[config.mk]
export PLATFORM = asap7
export DESIGN_NAME = imem_loader
export DESIGN_NICKNAME = d
export VERILOG_FILES = /design/src/rtl/imem_loader.sv
export SDC_FILE = /design/constraint.sdc
export NUM_CORES = 1
export LEC_CHECK = 0
export ABC_AREA = 1
export BUFFER_PORTS_ARGS = -buffer_cell BUFx4_ASAP7_75t_R
export CAP_MARGIN = 20
export CORE_UTILIZATION = 25
export CORNER = TC
export CTS_CLUSTER_SIZE = 12
export DETAILED_ROUTE_END_ITERATION = 10
export PLACE_DENSITY = 0.49
export REMOVE_ABC_BUFFERS = 1
export SYNTH_ARGS = -nofsm -noshare
export SYNTH_HDL_FRONTEND = slang
export SYNTH_SLANG_ARGS = --single-unit
[constraint.sdc]
# times in ps, capacitances in fF
create_clock -name clk -period 780 [get_ports clk]
set_input_delay 156 -clock clk [delete_from_list [all_inputs] [get_ports clk]]
set_output_delay 156 -clock clk [all_outputs]
set_load 2 [all_outputs]
[src/rtl/imem_loader.sv]
// imem_loader: instruction-memory writer fed by a byte stream.
// The stream is a big-endian 16-bit word count followed by that many
// big-endian 32-bit words, written to consecutive addresses from 0.
// cpu_hold stays high for the whole session so the core can be kept in reset.

module imem_loader #(
    parameter int ADDR_W = 9,
    parameter int DATA_W = 32,
    parameter int DEPTH  = 512
) (
    input  logic              clk,
    input  logic              reset,
    input  logic              start,
    input  logic [7:0]        byte_data,
    input  logic              byte_valid,
    output logic              byte_ready,
    output logic [ADDR_W-1:0] mem_addr,
    output logic [DATA_W-1:0] mem_data,
    output logic              mem_we,
    output logic              cpu_hold,
    output logic              done,
    output logic              err,
    output logic [15:0]       words_loaded
);

    typedef enum logic [2:0] {
        S_IDLE,
        S_CNT_HI,
        S_CNT_LO,
        S_WORD,
        S_WRITE,
        S_DONE
    } state_t;

    localparam logic [16:0] DEPTH_X = 17'(DEPTH);

    state_t      state;
    state_t      next_state;
    logic [15:0] count;
    logic [15:0] index;
    logic [1:0]  byte_cnt;
    logic [23:0] shift;
    logic [15:0] header;
    logic        accept;
    logic        in_range;
    logic        last_word;

    // Full count as it will look once the low header byte is taken.
    assign header    = {count[15:8], byte_data};
    assign accept    = byte_valid && byte_ready;
    // Words past the end of memory are drained but never written.
    assign in_range  = {1'b0, index} < DEPTH_X;
    assign last_word = (index + 16'd1) == count;

    // State register.
    always_ff @(posedge clk or negedge reset) begin
        if (!reset) begin
            state <= S_IDLE;
        end else begin
            state <= next_state;
        end
    end

    // Next-state logic; byte_ready depends on state alone.
    always_comb begin
        next_state = state;
        byte_ready = 1'b0;
        case (state)
            S_IDLE: begin
                if (start) begin
                    next_state = S_CNT_HI;
                end
            end
            S_CNT_HI: begin
                byte_ready = 1'b1;
                if (byte_valid) begin
                    next_state = S_CNT_LO;
                end
            end
            S_CNT_LO: begin
                byte_ready = 1'b1;
                if (byte_valid) begin
                    next_state = (header == 16'd0) ? S_DONE : S_WORD;
                end
            end
            S_WORD: begin
                byte_ready = 1'b1;
                if (byte_valid && (byte_cnt == 2'd3)) begin
                    next_state = S_WRITE;
                end
            end
            S_WRITE: begin
                next_state = last_word ? S_DONE : S_WORD;
            end
            S_DONE: begin
                next_state = S_IDLE;
            end
            default: begin
                next_state = S_IDLE;
            end
        endcase
    end

    // Datapath and registered outputs; write strobes and done are one-cycle pulses
    // that line up with the WRITE and DONE states respectively.
    always_ff @(posedge clk or negedge reset) begin
        if (!reset) begin
            count        <= '0;
            index        <= '0;
            byte_cnt     <= '0;
            shift        <= '0;
            mem_addr     <= '0;
            mem_data     <= '0;
            mem_we       <= 1'b0;
            cpu_hold     <= 1'b0;
            done         <= 1'b0;
            err          <= 1'b0;
            words_loaded <= '0;
        end else begin
            mem_we   <= 1'b0;
            done     <= 1'b0;
            cpu_hold <= (next_state != S_IDLE);
            case (state)
                S_IDLE: begin
                    if (start) begin
                        err          <= 1'b0;
                        words_loaded <= '0;
                        index        <= '0;
                        byte_cnt     <= '0;
                    end
                end
                S_CNT_HI: begin
                    if (accept) begin
                        count[15:8] <= byte_data;
                    end
                end
                S_CNT_LO: begin
                    if (accept) begin
                        count[7:0] <= byte_data;
                        if ({1'b0, header} > DEPTH_X) begin
                            err <= 1'b1;
                        end
                        if (header == 16'd0) begin
                            done <= 1'b1;
                        end
                    end
                end
                S_WORD: begin
                    if (accept) begin
                        shift    <= {shift[15:0], byte_data};
                        byte_cnt <= byte_cnt + 2'd1;
                        if ((byte_cnt == 2'd3) && in_range) begin
                            mem_we   <= 1'b1;
                            mem_addr <= index[ADDR_W-1:0];
                            mem_data <= DATA_W'({shift, byte_data});
                        end
                    end
                end
                S_WRITE: begin
                    if (in_range) begin
                        words_loaded <= words_loaded + 16'd1;
                    end
                    index <= index + 16'd1;
                    if (last_word) begin
                        done <= 1'b1;
                    end
                end
                default: begin
                end
            endcase
        end
    end

endmodule

==> results of run 1 <==
where the power goes:
part | total, mW | switching (mW) | internal (mW)
sequential | 0.312 | 0.0537 | 0.259
clock | 0.205 | 0.0857 | 0.119
combinational | 0.345 | 0.173 | 0.172
total | 0.862 | 0.312 | 0.550
worst register-to-register path: cells and delay by family, from the launching register on:
| family | cells | stage delay, ps |
|---|---|---|
| buf+inv | 3 | 102 |
| compound gates | 1 | 27 |
| simple gates | 4 | 253 |
| flops | 1 | 71 |
state kept, by name (all words and copies together) (netlist names), 2 cells and up:
signal and cells:
index 16, byte_cnt 2, shift 24, mem_data 32
words_loaded 16, mem_addr 9, count 16, state 3
through the flow:
stage                     cells  cell area (um2)  utilization
after CTS                  1051              117        0.307
after detailed placement   1019              112        0.293
after floorplan             799             99.6            -
final                      1051              117        0.307
after global routing       1051              117        0.307
after global placement     1019              112        0.293
path summary, 6_finish.rpt:
path	start	to	slack, ps	cells past startpoint
setup / recovery	state[0]	mem_data[2]	317	8
hold / removal	err	err	58	1
setup reg to reg	state[0]	mem_data[2]	317	8
hold reg to reg	err	err	58	1
max in group asynchronous	reset	mem_data[13]	532	2
min in group asynchronous	reset	words_loaded[9]	76	1
kinds of logic (layout without fill, tap and decap cells):
kind of cell,after synthesis,after routing,share of synthesized area
and+or+nand+nor,244,244,0.247
buffers and inverters,168,249,0.0860
AOI/OAI and AO/OA,155,155,0.161
xor gates and xnor gates,15,15,0.0254
DFF,122,122,0.480
other,1,122,0.000454
layer usage:
metal | up-vias | track usage | share of wire
M5 | 0 | 0.0142 | 0.023
M6 | 0 | 0 | 0
M2 | 3740 | 0.132 | 0.43
M7 | - | 0 | 0
M1 | 2489 | - | -
M3 | 200 | 0.109 | 0.49
M4 | 56 | 0.0169 | 0.053
area by class of cell:
class	count	area [um2]
tie	122	5.34
clock buffer	22	4.26
sequential	122	46.2
inverter	141	6.23
clock inverter	10	1.36
fill	1860	264
tap	144	4.20
multi-input combinational	414	41.8
timing repair buffer	76	7.77
placed cells by master, fill, tap and decap left out, types with 12 or more instances in the layout:
| cell type | count |
|---|---|
| INVx1 | 137 |
| BUFx10 | 20 |
| AO21x1 | 92 |
| AO32x1 | 13 |
| NAND2x1 | 43 |
| NOR2x1 | 96 |
| AND3x1 | 41 |
| TIEHIx1 | 122 |
| OAI21x1 | 16 |
| AND2x2 | 13 |
| NOR3x1 | 12 |
| BUFx4 | 74 |
| DFFASRHQNx1 | 122 |
| AOI21x1 | 17 |
==> flow_metrics.py, run 1 <==
metrics = {
    "floorplanning": {
        "rows": 72,
        "start_util": 0.253,
        "die-height_um": 21.6,
        "die_area_um2": 468,
        "die_x_um": 21.6,
        "ioPinCount": 74,
        "core_um2": 381,
    },
    "drt": {
        "m4_length_um": 109,
        "routed_wl_um": 2070,
        "dr_wl_m3_um": 1020,
        "ant_nets": 0,
        "firstDrtPassIters": 3,
        "vias": 6485,
        "wl_per_cell_um": 1.97,
        "wl_m2_um": 892,
        "drc": 0,
        "drt_iter0_drc": 98,
        "viasPerCell": 6.17,
    },
    "place": {
        "post-dp-hpwl_um": 1490,
        "gp_congestion": 0.564,
        "port_buffers": 73,
        "pre_cts_ws_ps": 302,
    },
    "clock_tree": {
        "cts_buffers": 17,
        "cts_setup_buffers": 0,
        "worstSkewPairLatency_ps": 86,
        "cts_root_buffer": "BUFx4",
        "htree_levels": 4,
        "cts_hold_buf": 0,
        "cts-resized-gates": 0,
        "cts.sinks": 122,
        "clk_pin_slew_ps": 15,
        "clockBufferDepth": 2,
        "cts_tree": "done",
    },
    "setup_path": {
        "path_buf_inv": 3,
        "cp_max_fo": 50,
        "cp.arrival_ps": 539,
        "critPathMaxStageDelay_ps": 111,
        "startpoint_type": "flop",
        "critPathTopFamily": "simple AND/OR/NAND/NOR gates",
        "required_ps": 856,
        "crit_chain": "INVx1 -> AND3x1 -> AND3x1 -> INVx1 -> NOR2x1 -> BUFx3 -> NOR2x1 -> AO21x1",
        "crit_slowest_cell": "AND3x1",
        "crit_path_end_kind": "flop",
        "crit_type": "flop to flop",
    },
    "grt": {
        "grt_max_degree": 96,
        "track_usage": 0.0558,
        "grt-ovfl-total": 0,
        "grt_pass1_vias": 6136,
        "grt_pass1_wl_um": 3260,
    },
    "finish": {
        "diodes": 0,
        "drive_gt1_frac": 0.173,
        "nets": 906,
        "syn2layout_area_growth_pct": 21.6,
    },
    "sta": {
        "setup_viol": 0,
        "fin_crit_sh": 0.593,
        "worst_pin_slew_ps": 346,
        "fin_ws_ps": 317,
        "holdWs_ps": 58.5,
        "layout_min_cycle_time_ps": 463,
        "rsz0062_at_grt": "false",
        "max_freq_mhz": 2160,
        "clock_skew_ps": 6.89,
        "relSlewSlack": -0.0801,
        "finalSetupTns_ps": 0,
        "hold_violations": 0,
        "maxSlewViolCount": 45,
    },
    "worst_hold_path": {
        "worstHoldPathType": "flop to flop",
    },
    "synth": {
        "yosysMostFrequentCell": "INVx1",
        "synth.largest_area_cell": "DFFASRHQNx1",
        "ys_types": 32,
        "synthFlopType": "DFFASRHQNx1",
        "syn_inst": 705,
        "syn_area_um2": 96.3,
        "synthTopCellsByCount": "INVx1, DFFASRHQNx1, NOR2x1, AO21x1, NAND2x1",
        "yosys-top-cells-area": "DFFASRHQNx1, NOR2x1, AO21x1",
        "synth_seq_cells": 122,
        "async_reset_ff_frac": 1.00,
        "syn_area_per_cell_um2": 0.137,
        "synth_top_area_frac": 0.480,
        "synth_seq_area_share": 0.480,
        "yosysWarnings": 1,
    },
    "pwr": {
        "power_uw": 862,
        "ir_worst_vdd_v": 0.00193,
        "p_leak_nw": 77.8,
        "power.density_nw_per_um2": 7360,
    },
    "run_status": {
        "violations": "max-slew violations",
        "status": "finished with violations",
    },
    "job": {
        "cap_violations": 0,
    },
}
No activity file was read; power rests on OpenSTA's default activity.
==> run 2: changes to the inputs <==
==> constraint.sdc (replaced) <==
# times in ps, capacitances in fF
create_clock -name clk -period 470 [get_ports clk]
set_input_delay 94 -clock clk [delete_from_list [all_inputs] [get_ports clk]]
set_output_delay 94 -clock clk [all_outputs]
set_load 2 [all_outputs]
==> run 2 against run 1 <==
The run now ends clean. Core utilization grew 0.12 points. Routed wire length grew 1.1%. Fmax grew 19%. Cell count grew 0.95%. Clock skew shrank 1.2 ps.
==> flow_metrics.py, run 2 (same netlist as run 1, synthesis figures left out) <==
metrics = {
    "place": {
        "port_buffers": 73,
        "placement.cell_area_um2": 113,
        "post-dp-hpwl_um": 1540,
        "gp_congestion": 0.558,
    },
    "finish": {
        "final_common_cell": "INVx1",
        "final.fill_count": 1857,
        "top_regs": "mem_data (32), shift (24)",
        "diodes": 0,
        "fin_area_um2": 118,
        "largest_register": "mem_data",
        "final_cell_mix": "INVx1, DFFASRHQNx1, TIEHIx1",
        "syn2layout_area_growth_pct": 22.1,
        "nets": 917,
        "largest_reg_flops": 32,
        "drive_gt1_frac": 0.182,
    },
    "pwr": {
        "power_mw": 1.41,
        "power.density_nw_per_um2": 12000,
        "ir_worst_vdd_v": 0.00240,
        "p_leak_nw": 79.2,
    },
    "worst_hold_path": {
        "worstHoldPathType": "input pin to asynchronous set/reset pin",
    },
    "grt": {
        "track_usage": 0.0562,
        "grt_max_degree": 66,
        "grt-ovfl-total": 0,
        "grt_pass1_wl_um": 3260,
        "grt_pass1_vias": 6117,
    },
    "setup_path": {
        "r2r_cells": 12,
        "startpoint_type": "flop",
        "required_ps": 534,
        "crit_path_end_kind": "flop",
        "crit_type": "flop to flop",
        "r2r-end": "cpu_hold",
        "r2r-start": "index[0]",
        "cp.arrival_ps": 452,
        "cp_max_fo": 7,
        "rrSetupSlack_ps": 82,
    },
    "drt": {
        "ant_nets": 0,
        "wl_per_cell_um": 1.97,
        "routed_wl_um": 2090,
        "drt_iter0_drc": 147,
        "vias": 6478,
        "drc": 0,
        "firstDrtPassIters": 3,
        "viasPerCell": 6.11,
    },
    "floorplanning": {
        "core_um2": 381,
        "rows": 72,
        "die_area_um2": 468,
        "die-height_um": 21.6,
        "die_x_um": 21.6,
        "start_util": 0.253,
        "ioPinCount": 74,
    },
    "job": {
        "cap_violations": 0,
    },
    "sta": {
        "worst_pin_slew_ps": 219,
        "rsz0062_at_grt": "false",
        "max_freq_mhz": 2580,
        "clock_skew_ps": 5.66,
        "hold_violations": 0,
        "setup_viol": 0,
        "relSlewSlack": 0.316,
        "layout_min_cycle_time_ps": 388,
        "maxSlewViolCount": 0,
        "fin_crit_sh": 0.825,
    },
    "clock_tree": {
        "clockBufferDepth": 2,
        "cts_tree": "done",
        "clk_pin_slew_ps": 16,
        "cts-resized-gates": 0,
        "cts_hold_buf": 0,
        "worstSkewPairLatency_ps": 85,
        "cts_buffers": 17,
        "cts_setup_buffers": 0,
        "htree_levels": 4,
        "cts_root_buffer": "BUFx4",
        "cts.sinks": 122,
    },
    "run_status": {
        "status": "complete, no violations",
    },
}
[run 2: changes by cell type in the layout (fill, tap and decap cells not counted)]
| cell | change |
|---|---|
| INVx4 | +5 |
| BUFx10 | -4 |
| INVx6 | -1 |
| BUFx8 | +1 |
| CKINVDCx5p33 | -2 |
| BUFx2 | -1 |
| BUFx3 | +8 |
| CKINVDCx6p67 | +1 |
| BUFx6f | +3 |
[run 2: report_power, final]
part,total [mW],switching [mW],internal [mW]
clock network,0.313,0.143,0.169
logic,0.580,0.288,0.291
registers,0.518,0.0897,0.429
total,1.41,0.521,0.889
[run 2: worst max-delay path by stage]
| stage | from | endpoint | slack, ps | depth (start not counted) |
|---|---|---|---|---|
| 2_1_floorplan | state[0] | mem_addr[0] | -127 | 6 |
| 3_3_place_gp | start | words_loaded[2] | 90 | 8 |
| 3_5_place_dp | index[0] | cpu_hold | 82 | 13 |
| 4_1_cts | index[0] | cpu_hold | 82 | 13 |
| 5_1_grt | index[0] | cpu_hold | 65 | 12 |
| 6_report | index[0] | cpu_hold | 82 | 12 |
[run 2: area by class of cell]
class                   count  area, um2  share of cell area
multi-input cells         414       41.8               0.355
tie cells                 122       5.34              0.0454
inverters                 141       6.23              0.0529
clock inverters            13       1.39              0.0118
well taps                 144       4.20              0.0357
repair buffers             87       8.91              0.0758
flip-flops and latches    122       46.2               0.393
clock buffers              18       3.54              0.0301
[run 2: per-layer routing]
layer,vias to the layer above,wire (um),global-route usage
M1,2511,-,-
M2,3682,864,0.129
M3,228,1050,0.113
M4,57,121,0.0170
M5,0,60,0.0156
M6,0,0,0
M7,-,0,0
[run 2: critical path, stage by stage (launching register included)]
cell	delay, ps
DFFASRHQNx1	87
NOR3x1	50
NAND2x1	49
NOR2x1	26
INVx1	19
AOI21x1	14
NOR2x1	16
NAND2x1	16
NOR2x1	16
NAND3x1	15
OAI21x1	22
NOR2x2	20
NAND2x2	12
[run 2: stage by stage]
step | setup TNS, ps | std cells | hold WS, ps | setup slack [ps] | utilization
2_1_floorplan | -5330 | 799 | 56.3 | -127 | -
3_3_place_gp | 0 | 1030 | 58.2 | 90.1 | 0.296
3_5_place_dp | 0 | 1030 | 58.9 | 82.0 | 0.296
4_1_cts | 0 | 1061 | 29.9 | 82.0 | 0.309
5_1_grt | 0 | 1061 | 21.0 | 64.6 | 0.309
6_report | 0 | 1061 | 20.7 | 82.4 | 0.309
==> run 3: changes to the inputs <==
--- a/config.mk
+++ b/config.mk
@@ -12,7 +12,7 @@
 export CORNER = TC
 export CTS_CLUSTER_SIZE = 12
 export DETAILED_ROUTE_END_ITERATION = 10
-export PLACE_DENSITY = 0.49
+export PLACE_DENSITY = 0.51
 export REMOVE_ABC_BUFFERS = 1
 export SYNTH_ARGS = -nofsm -noshare
 export SYNTH_HDL_FRONTEND = slang
==> constraint.sdc (replaced) <==
# times in ps, capacitances in fF
create_clock -name clk -period 310 [get_ports clk]
set_input_delay 62 -clock clk [delete_from_list [all_inputs] [get_ports clk]]
set_output_delay 62 -clock clk [all_outputs]
set_load 2 [all_outputs]
==> run 3 against run 2 <==
The flow now finishes with violations (negative setup slack). Sequential share of layout area fell by 3.9 points. Cell area rose by 11%. Critical path type unchanged. Clock power rose by 63%. Cell count is 9.1% higher. Clock skew is 0.29 ps higher. Non-clock buffer count increased by 99. Total power grew 63%. Via count rose by 7.1%.
==> flow_metrics.py, run 3 (same netlist as run 1, synthesis figures left out) <==
metrics = {
    "worst_hold_path": {
        "hold_depth": 2,
        "hold_start": "byte_data[7]",
        "holdPathEnd": "mem_data[7]",
        "worstHoldPathType": "input pin to flop",
    },
    "place": {
        "placement.cell_area_um2": 119,
        "post-dp-hpwl_um": 1650,
        "gp_congestion": 0.564,
        "port_buffers": 73,
        "pre_cts_ws_ps": -42.1,
    },
    "finish": {
        "ff_latch_area_um2": 46.2,
        "final_common_cell": "INVx1",
        "final_core_util": 0.343,
        "diodes": 0,
        "syn2layout_area_growth_pct": 35.7,
        "final.fill_count": 1886,
        "drive_gt1_frac": 0.286,
        "largest_reg_flops": 32,
        "final_cell_mix": "INVx1, DFFASRHQNx1, TIEHIx1",
        "fin_area_um2": 131,
        "nets": 1016,
        "largest_register": "mem_data",
        "top_regs": "mem_data (32), shift (24)",
        "multiInputGateArea_um2": 43.2,
    },
    "pwr": {
        "switchingPower_uw": 810,
        "power_frac_clock": 0.222,
        "ir_worst_vdd_v": 0.00440,
        "power.density_nw_per_um2": 17600,
        "pwr-share-comb": 0.437,
        "power_mw": 2.30,
        "internal_power_mw": 1.49,
        "p_leak_nw": 109,
        "seq_power_share": 0.341,
        "p_sw_frac": 0.352,
    },
    "clock_tree": {
        "clockBufferDepth": 2,
        "clk_pin_slew_ps": 15,
        "worstSkewPairLatency_ps": 86,
        "cts_tree": "done",
        "cts_buffers": 17,
        "cts_root_buffer": "BUFx4",
        "htree_levels": 4,
        "cts.sinks": 122,
    },
    "job": {
        "cap_violations": 0,
    },
    "sta": {
        "hold_violations": 0,
        "clock_skew_ps": 5.95,
        "rsz0062_at_grt": "true",
        "worst_pin_slew_ps": 143,
        "max_freq_mhz": 2910,
        "fin_ws_ps": -33.9,
        "layout_min_cycle_time_ps": 344,
        "relSlewSlack": 0.554,
        "fin_crit_sh": 1.11,
        "setup_viol": 42,
        "maxSlewViolCount": 0,
    },
    "setup_path": {
        "r2r_cells": 13,
        "crit_chain": "NOR2x2 -> NAND2x2 -> NOR2x2 -> BUFx3 -> NAND3x1 -> NAND3x1 -> NAND2x1 -> NAND2x1 -> NOR2x1 -> NAND3x1 -> OAI21x1 -> NOR2x2 -> NAND2x2",
        "r2r-start": "index[0]",
        "startpoint_type": "flop",
        "r2r-end": "cpu_hold",
        "crit_type": "flop to flop",
        "rrSetupSlack_ps": -34,
        "crit_path_end_kind": "flop",
        "crit_slowest_cell": "DFFASRHQNx1",
        "cp_max_fo": 6,
        "critPathMaxStageDelay_ps": 70,
        "critPathTopFamily": "simple AND/OR/NAND/NOR gates",
        "cp.arrival_ps": 409,
        "path_buf_inv": 1,
        "required_ps": 375,
    },
    "run_status": {
        "status": "finished with violations",
        "violations": "negative setup slack",
    },
    "grt": {
        "grt_pass1_wl_um": 3400,
        "grt-ovfl-total": 0,
        "grt_pass1_vias": 6412,
        "track_usage": 0.0584,
        "grt_max_degree": 51,
    },
    "drt": {
        "ant_nets": 0,
        "routed_wl_um": 2280,
        "drt_iter0_drc": 131,
        "viasPerCell": 5.99,
        "firstDrtPassIters": 4,
        "vias": 6941,
        "drc": 0,
        "wl_per_cell_um": 1.97,
    },
    "floorplanning": {
        "die-height_um": 21.6,
        "die_area_um2": 468,
        "rows": 72,
        "core_um2": 381,
        "die_x_um": 21.6,
        "start_util": 0.253,
        "ioPinCount": 74,
    },
}
## run 3: area by class of cell
cell class	count	area share
flip-flops and latches	122	0.354
multi-input cells	414	0.331
repair buffers	186	0.155
inverters	141	0.0482
tie cells	122	0.0408
clock buffers	25	0.0361
well taps	144	0.0321
clock inverters	4	0.00279
## run 3: repair_timing
action	CTS	global route
setup buffers	13	7
pin swaps	11	13
hold buffers	1	0
gates cloned	0	9
resized for setup	4	53
endpoints found under the hold margin	6	0
endpoints found under the setup margin	12	54
## run 3: stage by stage
step / std cells / TNS, ps / hold slack (ps)
after global placement: 1100 / -203 / 58.4
after global routing: 1158 / -1046 / 3.75
after detailed placement: 1100 / -204 / 58.6
final: 1158 / -531 / 10.2
after floorplan: 799 / -12583 / 40.8
after CTS: 1143 / -102 / 6.37
## run 3: worst register-to-register path, stage by stage, from the launching register on
cell and delay [ps]:
DFFASRHQNx1 70, NOR2x2 32, NAND2x2 27, NOR2x2 24
BUFx3 24, NAND3x1 18, NAND3x1 13, NAND2x1 21
NAND2x1 14, NOR2x1 14, NAND3x1 13, OAI21x1 22
NOR2x2 21, NAND2x2 12
## run 3: how the worst max path moves through the flow
stage                   from     endpoint  slack, ps  depth (start not counted)
floorplan           state[0]  mem_addr[0]       -287                          6
global placement    index[7]     cpu_hold        -41                         13
detailed placement  index[5]     cpu_hold        -42                         13
CTS                 index[3]     cpu_hold        -35                         14
global route        index[2]     cpu_hold        -49                         14
finish              index[0]     cpu_hold        -34                         13
## run 3: power groups by stage
stage | combinational [mW] | clock (mW) | sequential, mW
4_1_cts | 0.968 | 0.519 | 0.776
3_5_place_dp | 0.953 | 0 | 0.785
6_report | 1.01 | 0.511 | 0.783
5_1_grt | 1.06 | 0.534 | 0.795
2_1_floorplan | 0.637 | 0 | 0.775
3_3_place_gp | 0.949 | 0 | 0.786
## run 3: routing by layer
metal | track usage | vias to the layer above | routed length (um)
M1 | - | 2704 | -
M2 | 0.137 | 3936 | 968
M3 | 0.114 | 240 | 1110
M4 | 0.0188 | 61 | 139
M5 | 0.0161 | 0 | 60
M6 | 0 | 0 | 0
M7 | 0 | - | 0
